**src/rtl/pipe_control.sv**
```systemverilog
// Main control for a 5-stage MIPS pipeline: ID decode, load-use/freeze stalls, BEQ resolve
// and ID/EX, EX/MEM, MEM/WB control registers. Define PIPE_CONTROL_BNE_EN to also decode BNE.
module pipe_control #(
  parameter int REG_AW = 5,
  parameter int OPC_W  = 6
) (
  input  logic              clk,
  input  logic              reset,
  input  logic              id_valid,
  input  logic [OPC_W-1:0]  id_opcode,
  input  logic [REG_AW-1:0] id_rs,
  input  logic [REG_AW-1:0] id_rt,
  input  logic [REG_AW-1:0] id_rd,
  input  logic              branch_equal,
  input  logic              dmem_ready,
  output logic              stall,
  output logic              if_flush,
  output logic              branch_taken,
  output logic [1:0]        ex_alu_op,
  output logic              ex_alu_src,
  output logic [REG_AW-1:0] ex_dst,
  output logic              mem_read,
  output logic              mem_write,
  output logic [REG_AW-1:0] mem_dst,
  output logic              wb_reg_write,
  output logic              wb_memto_reg,
  output logic [REG_AW-1:0] wb_dst
);

  localparam logic [OPC_W-1:0] OP_RTYPE = OPC_W'(6'b000000);
  localparam logic [OPC_W-1:0] OP_LW    = OPC_W'(6'b100011);
  localparam logic [OPC_W-1:0] OP_SW    = OPC_W'(6'b101011);
  localparam logic [OPC_W-1:0] OP_ADDI  = OPC_W'(6'b001000);
  localparam logic [OPC_W-1:0] OP_BEQ   = OPC_W'(6'b000100);
`ifdef PIPE_CONTROL_BNE_EN
  localparam logic [OPC_W-1:0] OP_BNE   = OPC_W'(6'b000101);
`endif

  typedef struct packed {
    logic [1:0]        alu_op;
    logic              alu_src;
    logic              mem_read;
    logic              mem_write;
    logic              reg_write;
    logic              memto_reg;
    logic [REG_AW-1:0] dst;
  } ex_ctrl_t;

  typedef struct packed {
    logic              mem_read;
    logic              mem_write;
    logic              reg_write;
    logic              memto_reg;
    logic [REG_AW-1:0] dst;
  } mem_ctrl_t;

  typedef struct packed {
    logic              reg_write;
    logic              memto_reg;
    logic [REG_AW-1:0] dst;
  } wb_ctrl_t;

  ex_ctrl_t  w_dec;
  logic      w_use_rs, w_use_rt, w_is_br, w_br_cond;
  logic      w_freeze, w_load_use;
  ex_ctrl_t  r_idex;
  mem_ctrl_t r_exmem;
  wb_ctrl_t  r_memwb;

  // NOTE: every signal gets a default before the case so no path leaves it unassigned (no latch).
  always_comb begin
    w_dec     = '0;
    w_use_rs  = 1'b0;
    w_use_rt  = 1'b0;
    w_is_br   = 1'b0;
    w_br_cond = 1'b0;
    if (id_valid) begin
      case (id_opcode)
        OP_LW: begin
          w_dec.alu_src   = 1'b1;
          w_dec.mem_read  = 1'b1;
          w_dec.reg_write = 1'b1;
          w_dec.memto_reg = 1'b1;
          w_dec.dst       = id_rt;
          w_use_rs        = 1'b1;
        end
        OP_SW: begin
          w_dec.alu_src   = 1'b1;
          w_dec.mem_write = 1'b1;
          w_use_rs        = 1'b1;
          w_use_rt        = 1'b1;
        end
        OP_ADDI: begin
          w_dec.alu_op    = 2'b11;
          w_dec.alu_src   = 1'b1;
          w_dec.reg_write = 1'b1;
          w_dec.dst       = id_rt;
          w_use_rs        = 1'b1;
        end
        OP_BEQ: begin
          w_dec.alu_op = 2'b01;
          w_use_rs     = 1'b1;
          w_use_rt     = 1'b1;
          w_is_br      = 1'b1;
          w_br_cond    = branch_equal;
        end
`ifdef PIPE_CONTROL_BNE_EN
        OP_BNE: begin
          w_dec.alu_op = 2'b01;
          w_use_rs     = 1'b1;
          w_use_rt     = 1'b1;
          w_is_br      = 1'b1;
          w_br_cond    = ~branch_equal;
        end
`endif
        OP_RTYPE: begin
          w_dec.alu_op    = 2'b10;
          w_dec.reg_write = 1'b1;
          w_dec.dst       = id_rd;
          w_use_rs        = 1'b1;
          w_use_rt        = 1'b1;
        end
        default: ;
      endcase
    end
  end

  // A freeze masks load-use: the hazard is re-evaluated once memory completes.
  assign w_freeze   = (r_exmem.mem_read | r_exmem.mem_write) & ~dmem_ready;
  assign w_load_use = ~w_freeze & r_idex.mem_read & (r_idex.dst != '0) &
                      ((w_use_rs & (r_idex.dst == id_rs)) | (w_use_rt & (r_idex.dst == id_rt)));

  assign stall        = ~reset & (w_freeze | w_load_use);
  assign branch_taken = ~reset & ~stall & w_is_br & w_br_cond;
  assign if_flush     = branch_taken;

  // NOTE: pipeline state uses non-blocking assignments so every stage samples pre-edge values.
  always_ff @(posedge clk or posedge reset) begin
    if (reset) begin
      r_idex  <= '0;
      r_exmem <= '0;
      r_memwb <= '0;
    end else if (w_freeze) begin
      // ID/EX and EX/MEM hold; a bubble stops write-back from repeating.
      r_memwb <= '0;
    end else begin
      r_idex  <= w_load_use ? '0 : w_dec;
      r_exmem <= '{mem_read:  r_idex.mem_read,  mem_write: r_idex.mem_write,
                   reg_write: r_idex.reg_write, memto_reg: r_idex.memto_reg,
                   dst:       r_idex.dst};
      r_memwb <= '{reg_write: r_exmem.reg_write, memto_reg: r_exmem.memto_reg,
                   dst:       r_exmem.dst};
    end
  end

  assign ex_alu_op    = r_idex.alu_op;
  assign ex_alu_src   = r_idex.alu_src;
  assign ex_dst       = r_idex.dst;
  assign mem_read     = r_exmem.mem_read;
  assign mem_write    = r_exmem.mem_write;
  assign mem_dst      = r_exmem.dst;
  assign wb_reg_write = r_memwb.reg_write;
  assign wb_memto_reg = r_memwb.memto_reg;
  assign wb_dst       = r_memwb.dst;

endmodule

```
**config.mk**
```make
export PLATFORM = asap7
export DESIGN_NAME = pipe_control
export DESIGN_NICKNAME = d
export VERILOG_FILES = /design/src/rtl/pipe_control.sv
export SDC_FILE = /design/constraint.sdc
export NUM_CORES = 1
export LEC_CHECK = 0
export ABC_AREA = 1
export BUFFER_PORTS_ARGS = -buffer_cell BUFx2_ASAP7_75t_R
export CORE_MARGIN = 1.5
export CORE_UTILIZATION = 25
export CORNER = BC
export DETAILED_ROUTE_END_ITERATION = 8
export HOLD_SLACK_MARGIN = 2.0
export PLACE_DENSITY = 0.55
export SYNTH_ARGS = -nofsm -noshare
export SYNTH_HDL_FRONTEND = slang
export SYNTH_SLANG_ARGS = --single-unit
```
**constraint.sdc**
```tcl
# times in ps, capacitances in fF
create_clock -name clk -period 280 [get_ports clk]
set_input_delay 28 -clock clk [delete_from_list [all_inputs] [get_ports clk]]
set_output_delay 28 -clock clk [all_outputs]
set_load 1 [all_outputs]
```
==> Yosys cells after proc, flatten, opt, wreduce, memory -nomap -nowiden <==
Index checks and enable logic that the tools add are counted.
Widths: inputs -> output; s select.
{ "classes": {"n_addsub": 0, "mul": 0, "n_div": 0, "magnitude_cmp": 0, "n_eq_ne": 6, "n_shift": 0, "n_mux": 17, "bitwise_logic": 17, "n_reduce_logical": 7} }
{ "op_table": {"columns": ["operator", "count"], "rows": [
  ["$mux 12", 2],
  ["$eq 6x6->1 const B", 2],
  ["$mux 1", 12],
  ["$and 1x1->1", 10],
  ["$eq 5x5->1", 2],
  ["$pmux 5 s2", 1],
  ["$reduce_or 3->1", 3],
  ["$mux 7", 1],
  ["$eq 6x3->1 const B", 1],
  ["$eq 6x4->1 const B", 1],
  ["$logic_not 6->1", 1],
  ["$pmux 2 s3", 1],
  ["$reduce_bool 5->1", 1],
  ["$reduce_or 5->1", 1],
  ["$not 1->1", 4],
  ["$or 1x1->1", 3],
  ["$reduce_or 2->1", 1]
]} }
{ "word_totals": {"regBits": 28, "latchBits": 0, "mem_bits_rw": 0, "rom_bits": 0, "out_inout_bits": 25, "word_cells": 62, "n_memories": 0} }

==> Logic depth before layout (Yosys ltp) <==
Gate-level depths: netlist of the first run.
{ "depth": {"ltp_word": 13, "depth_mapped": 10, "depth_no_buf": 10} }

==> Least setup slack after synthesis of the first run <==
OpenSTA, ideal clock, no wires.
{ "synth_timing": {"path_kind": "register to output", "startpoint": "register r_idex (netlist bit ex_dst[1])", "endpoint": "output port if_flush", "t_arrival_ps": 182.4, "path_slack_ps": 69.6, "stages_incl_launch_ff": 8, "path_buffers": 1, "path_cell_list": "DFFASRHQNx1 > XOR2x2 > AND2x2 > NAND3x1 > NOR2x1 > OAI21x1 > AND3x1 > BUFx2"} }
{ "synth_via": {"elab_chain_len": 10, "word_cells_on_any_way": 14, "classes_between": "2 x eq/ne; 11 x bitwise; 1 x reduce/logical"} }
{ "synth_lines": {"columns": ["item", "line", "rtl"], "rows": [
  ["start: declaration", "66", "ex_ctrl_t r_idex;"],
  ["start signal: assignment", "147", "r_idex <= w_load_use ? '0 : w_dec;"],
  ["$eq 5x5->1", "131", "((w_use_rs & (r_idex.dst == id_rs)) | (w_use_rt & (r_idex.dst == id_rt)));"],
  ["$and 1x1->1", "131", null],
  ["$or 1x1->1", "131", null],
  ["$and 1x1->1 (*)", "130", "assign w_load_use = ~w_freeze & r_idex.mem_read & (r_idex.dst != '0) &"],
  ["$or 1x1->1 (*)", "133", "assign stall = ~reset & (w_freeze | w_load_use);"],
  ["$and 1x1->1 (*)", "133", null],
  ["$not 1->1 (*)", "134", "assign branch_taken = ~reset & ~stall & w_is_br & w_br_cond;"],
  ["$and 1x1->1 (*) (3 in a row)", "134", null],
  ["end: declaration", "17", "output logic if_flush,"]
]} }
Mark *: on every way between the ends. The rest lies on a longest branch, timed or not.

==> Worst setup path in the final report of the first run <==
{ "layout_timing": {"startpoint": "register r_idex (netlist bit ex_dst[4])", "endpoint": "output port branch_taken"} }
{ "layout_via": {"elab_chain_len": 10, "word_cells_on_any_way": 14, "classes_between": "2 x eq/ne; 11 x bitwise; 1 x reduce/logical"} }
{ "layout_lines": {"columns": ["item", "line", "rtl"], "rows": [
  ["$eq 5x5->1", "131", null],
  ["$and 1x1->1", "131", null],
  ["$or 1x1->1", "131", null],
  ["$and 1x1->1 (*)", "130", null],
  ["$or 1x1->1 (*)", "133", null],
  ["$and 1x1->1 (*)", "133", null],
  ["$not 1->1 (*)", "134", null],
  ["$and 1x1->1 (*) (3 in a row)", "134", null],
  ["end: declaration", "18", "output logic branch_taken,"]
]} }
Marks and branches as above.

==> results of run 1 <==
-- through the flow --
| step | setup WS [ps] | power [mW] | instances | hold slack, ps |
|---|---|---|---|---|
| 2_1_floorplan | 69.6 | 0.113 | 218 | 22.9 |
| 3_3_place_gp | 60.1 | 0.129 | 327 | 37.6 |
| 3_5_place_dp | 58.3 | 0.129 | 327 | 37.3 |
| 4_1_cts | 12.1 | 0.203 | 332 | 5.17 |
| 5_1_grt | 2.22 | 0.209 | 332 | 3.89 |
| 6_report | 16.0 | 0.200 | 332 | 6.24 |
-- worst max-delay path, delay by kind of cell (launching register included) --
kind            cells  cell delay, ps
flops               1              63
simple gates        3              57
compound gates      2              47
buf+inv             2              30
-- cells by family (layout without fill, tap and decap cells) --
group / count (synthesis) / count (layout)
other: 1 / 26
flip-flops: 26 / 26
buffers and inverters: 54 / 96
AO/OA/AOI/OAI: 33 / 33
AND/OR/NAND/NOR: 72 / 72
XOR/XNOR: 7 / 7
-- where the power goes --
group / leakage (nW) / total [mW] / internal (mW) / switching, mW
Sequential: 2.59 / 0.0798 / 0.0786 / 0.00129
Clock: 0.283 / 0.0734 / 0.0308 / 0.0425
Combinational: 13.1 / 0.0468 / 0.0186 / 0.0282
-- worst paths after layout --
kind	startpoint	endpoint	depth (start not counted)
worst max-delay path	ex_dst[4]	branch_taken	7
worst min-delay path	dmem_ready	mem_write	3
worst max register to register	ex_dst[2]	ex_dst[4]	7
worst min register to register	r_idex[7]	mem_write	1
max in group asynchronous	reset	wb_dst[4]	3
min in group asynchronous	reset	ex_alu_op[0]	3
-- layout make-up --
type                       count  area [sq um]
inverter                      38          1.74
sequential                    26          9.86
fill                         504          65.8
multi-input combinational    112          12.6
tie                           26          1.14
tap                           72          2.10
timing repair buffer          54          3.98
clock buffer                   4         0.394
-- cells in the mapped netlist, drive strengths merged --
library cell and number:
NAND3 6, XNOR2 2, DFFASRHQN 26, OAI22 1, OA21 6, AO21 10
XOR2 5, AND2 7, AOI211 2, TIEHI 1, AND4 1, NOR2 26
OR2 1, NOR3 2, INV 38, BUF 16, OAI21 11, AOI21 3
AND5 1, AND3 3, NAND2 25
-- metal layers --
layer	wire, um	part of all wire	vias up	global-route usage
M1	-	-	680	-
M2	208	0.42	845	0.0793
M3	223	0.45	84	0.0698
M4	43	0.086	27	0.0175
M5	25	0.050	2	0.0117
M6	0	0	0	0
M7	0	0	-	0
-- repair_timing --
action                    4_1_cts  5_1_grt
hold buffers                    1        0
hold endpoints to repair        2        0
setup buffers                   0        0
==> out/metrics.cfg, run 1 <==
[worst_hold_path]
hold_path.class = in -> reg

[sta]
worst_pin_slew_ps = 62.2
finalSetupTns_ps = 0
fin_crit_ps = 264
fin_skew_ps = 3.32
slew_headroom = 0.806
max_freq_mhz = 3790
rsz0062_at_grt = false
period_share = 0.943
finalHoldViolCount = 0
maxSlewViolCount = 0
setup_viol = 0

[routing]
final_antenna_net_count = 0
drt-total-wl_um = 500
vias = 1638
drt-initial-drc-count = 42
drcViolationCount = 0
first_pass_iters = 2
wire_per_inst_um = 1.51
vias_per_cell = 4.93

[layout]
final_common_cell = BUFx2
layout_common_cells = 54 x BUFx2, 33 x INVx1, 26 x DFFASRHQNx1, 26 x TIEHIx1, 23 x NOR2x1
drive_above_1_share = 0.369
design_area_sq_um = 31.8
finish.utilization = 0.326
nNetsFinal = 287
area_growth_pct = 25.1
diodes = 0

[critical_path]
critPathMaxFanout = 5
critPathMaxStageDelay_ps = 63
setup.worst_path.end_class = output port
path_cells = INVx2 -> AOI211x1 -> NAND3x2 -> NOR2x1 -> OAI21x1 -> AND3x1 -> BUFx2
cp-start-kind = register
worstSetupPathType = reg -> out
worstPathArrival_ps = 236
rrSetupSlack_ps = 71
critical_path.slowest_cell = DFFASRHQNx1
cp_data_required_time_ps = 252

[clock_network]
cts_htree_levels = 1
clockBufferDepth = 2
cts_tree = built
clkSlewWorstSetupHoldPaths_ps = 32
root_buffer = BUFx2
clkSinkCount = 26
cts_resized = 0
clkLatencyLatePin_ps = 38
numCtsBuffers = 3

[global_routing]
grt-ovfl-total = 0
grt_max_degree = 27
grtUsageTotal = 0.0364
grt_pass1_wl_um = 783
grt_pass1_vias = 1612

[pwr]
vdd_ir_drop_max_v = 0.00158
powerDensity_nw_per_um2 = 6290
p_leak_nw = 16.0

[synthesis]
ys_ff_latch = 26
synth-adder-area-share = 0
synth_area_sq_um = 25.4
yosysSeqAreaShare = 0.388
yosys.area_share.simple = 0.309
ys_top_cells_by_area = DFFASRHQNx1 39%, NOR2x1 7.9%, NAND2x1 6.5%
synth-compound-area-share = 0.142
syn_avg_cell_area_sq_um = 0.132
synth_top_cell_area_share = 0.388
synth_comb_area_leader = simple AND/OR/NAND/NOR gates
yosys.area_share.xor_xnor = 0.0442
ys_warn_count = 1
synthCells = 193
synth_area_leader_cell = DFFASRHQNx1
synth.distinct_cells = 26

[floorplanning]
die_h_um = 13.1
die_area_sq_um = 171
num_rows = 36
boundaryPins = 51
die_w_um = 13.1
start_util = 0.260
core-area_sq_um = 97.6

[status]
outcome = finished, final reports clean

[placed_design]
gp_congestion = 0.500
post_dp_cell_area_sq_um = 31.3
dp_hpwl_um = 420
port_buffers = 50

[job]
maxCapViolations = 0

(Power assumes the default switching activity.)
==> inputs of run 2 (changes only) <==
--- a/config.mk
+++ b/config.mk
@@ -7,7 +7,7 @@
 export LEC_CHECK = 0
 export ABC_AREA = 1
 export BUFFER_PORTS_ARGS = -buffer_cell BUFx2_ASAP7_75t_R
-export CORE_MARGIN = 1.5
+export CORE_MARGIN = 1
 export CORE_UTILIZATION = 25
 export CORNER = BC
 export DETAILED_ROUTE_END_ITERATION = 8
==> run 2 against run 1 <==
  * Non-clock buffer count fell by 1
  * Utilization fell by 1.1 points
  * Count of clock-buffer cells in the layout fell by 1
  * Flip-flop and latch count did not move
  * Via count fell by 1.6%
  * Setup slack improved by 1.4 ps
  * Combinational power fell by 0.9%
  * Die area fell by 15%
  * Critical path type unchanged
  * Critical endpoint is now if_flush
  * Largest cell class unchanged
==> out/metrics.cfg, run 2 (synthesis results as in run 1) <==
[status]
outcome = finished, final reports clean

[placed_design]
port_buffers = 50
gp_congestion = 0.509
post_dp_cell_area_sq_um = 31.3
dpl.cell_count = 328
dp_hpwl_um = 386
place_ws_ps = 59.1

[critical_path]
worstPathArrival_ps = 235
r2r-end = ex_alu_src
cp-start-kind = register
rr_worst_depth = 7
worstSetupPathType = reg -> out
rr_startpoint = ex_dst[1]
critPathMaxFanout = 6
setup.worst_path.end_class = output port
rrSetupSlack_ps = 73
cp_data_required_time_ps = 252

[pwr]
power_mw = 0.181
p_leak_nw = 15.7
p_int_mw = 0.112
p_seq_frac = 0.440
powerDensity_nw_per_um2 = 5740
power.share.combinational = 0.256
swShare = 0.383
p_sw_mw = 0.0696
vdd_ir_drop_max_v = 0.00136
clock_power_share = 0.304

[routing]
wl_m4_um = 37
first_pass_iters = 2
vias_per_cell = 4.86
wire_per_inst_um = 1.39
drt-total-wl_um = 463
final_antenna_net_count = 0
vias = 1612
wl_m2_um = 190
drcViolationCount = 0
wl_m3_um = 212
drt-initial-drc-count = 11

[sta]
finalHoldViolCount = 0
finalSetupTns_ps = 0
postLayoutSetupSlackWorst_ps = 17.4
rsz0062_at_grt = false
whs_ps = 8.00
maxSlewViolCount = 0
setup_viol = 0
fin_skew_ps = 3.78
slew_headroom = 0.812
fin_crit_ps = 263
period_share = 0.938
max_freq_mhz = 3810
worst_pin_slew_ps = 60.3

[clock_network]
root_buffer = BUFx2
cts_htree_levels = 1
cts_tree = built
clkSlewWorstSetupHoldPaths_ps = 31
clkLatencyLatePin_ps = 37
clkSinkCount = 26
post-cts-setup-buffer-count = 0
cts_resized = 0
clockBufferDepth = 2
numCtsBuffers = 3

[global_routing]
grt_pass1_vias = 1655
grt_pass1_wl_um = 770
grtUsageTotal = 0.0403
grt_max_degree = 27
grt-ovfl-total = 0

[layout]
area_growth_pct = 24.3
design_area_sq_um = 31.6
final_common_cell = BUFx2
nNetsFinal = 286
drive_above_1_share = 0.364
layout_common_cells = 54 x BUFx2, 33 x INVx1, 26 x DFFASRHQNx1, 26 x TIEHIx1, 23 x NOR2x1
finish.utilization = 0.315
instances_no_fill = 332
diodes = 0

[floorplanning]
num_rows = 37
core-area_sq_um = 100
boundaryPins = 51
die_h_um = 12.1
start_util = 0.253
die_area_sq_um = 146
die_w_um = 12.1

[job]
maxCapViolations = 0

[worst_hold_path]
holdPathEnd = mem_write
min_path_cells = 3
hold_start = dmem_ready
hold_path.class = in -> reg

==> run 2: repair_timing <==
item | in CTS | in global routing
hold buffers | 1 | 0
endpoints found under the hold margin | 1 | 0
endpoints found under the setup margin | 0 | 0
==> run 2: layout make-up <==
| type | instances | area, sq um |
|---|---|---|
| Fill cell | 521 | 68.8 |
| Sequential cell | 26 | 9.86 |
| Multi-Input combinational cell | 112 | 12.6 |
| Timing Repair Buffer | 53 | 3.89 |
| Clock buffer | 3 | 0.219 |
| Tap cell | 74 | 2.16 |
| Inverter | 38 | 1.74 |
| Tie cell | 26 | 1.14 |
==> run 2: worst max-delay path by stage <==
stage	start	endpoint	slack, ps	depth (start not counted)
2_1_floorplan	ex_dst[1]	if_flush	70	7
3_3_place_gp	ex_dst[1]	if_flush	60	7
3_5_place_dp	ex_dst[1]	branch_taken	59	7
4_1_cts	ex_dst[1]	branch_taken	14	7
5_1_grt	ex_dst[1]	if_flush	7	7
6_report	ex_dst[1]	if_flush	17	7
==> run 2: power groups by stage <==
stage	logic [mW]	registers, mW	clock network, mW
after floorplan	0.0310	0.0823	0
after global placement	0.0465	0.0825	0
after detailed placement	0.0465	0.0825	0
after CTS	0.0468	0.0799	0.0566
after global routing	0.0492	0.0800	0.0601
final	0.0464	0.0798	0.0552
==> run 2: critical path: stages, from the launching register on <==
cell and delay (ps):
DFFASRHQNx1 63, XOR2x2 30, AND2x2 17, NAND3x1 9, NOR2x1 12, OAI21x1 25
AND3x1 26, BUFx2 15
==> run 2: layer usage <==
metal | global-route usage | vias up | part of all wire
M3 | 0.0763 | 80 | 0.46
M1 | - | 677 | -
M4 | 0.0138 | 24 | 0.080
M7 | 0 | - | 0
M6 | 0 | 0 | 0
M2 | 0.0940 | 831 | 0.41
M5 | 0.0143 | 0 | 0.048
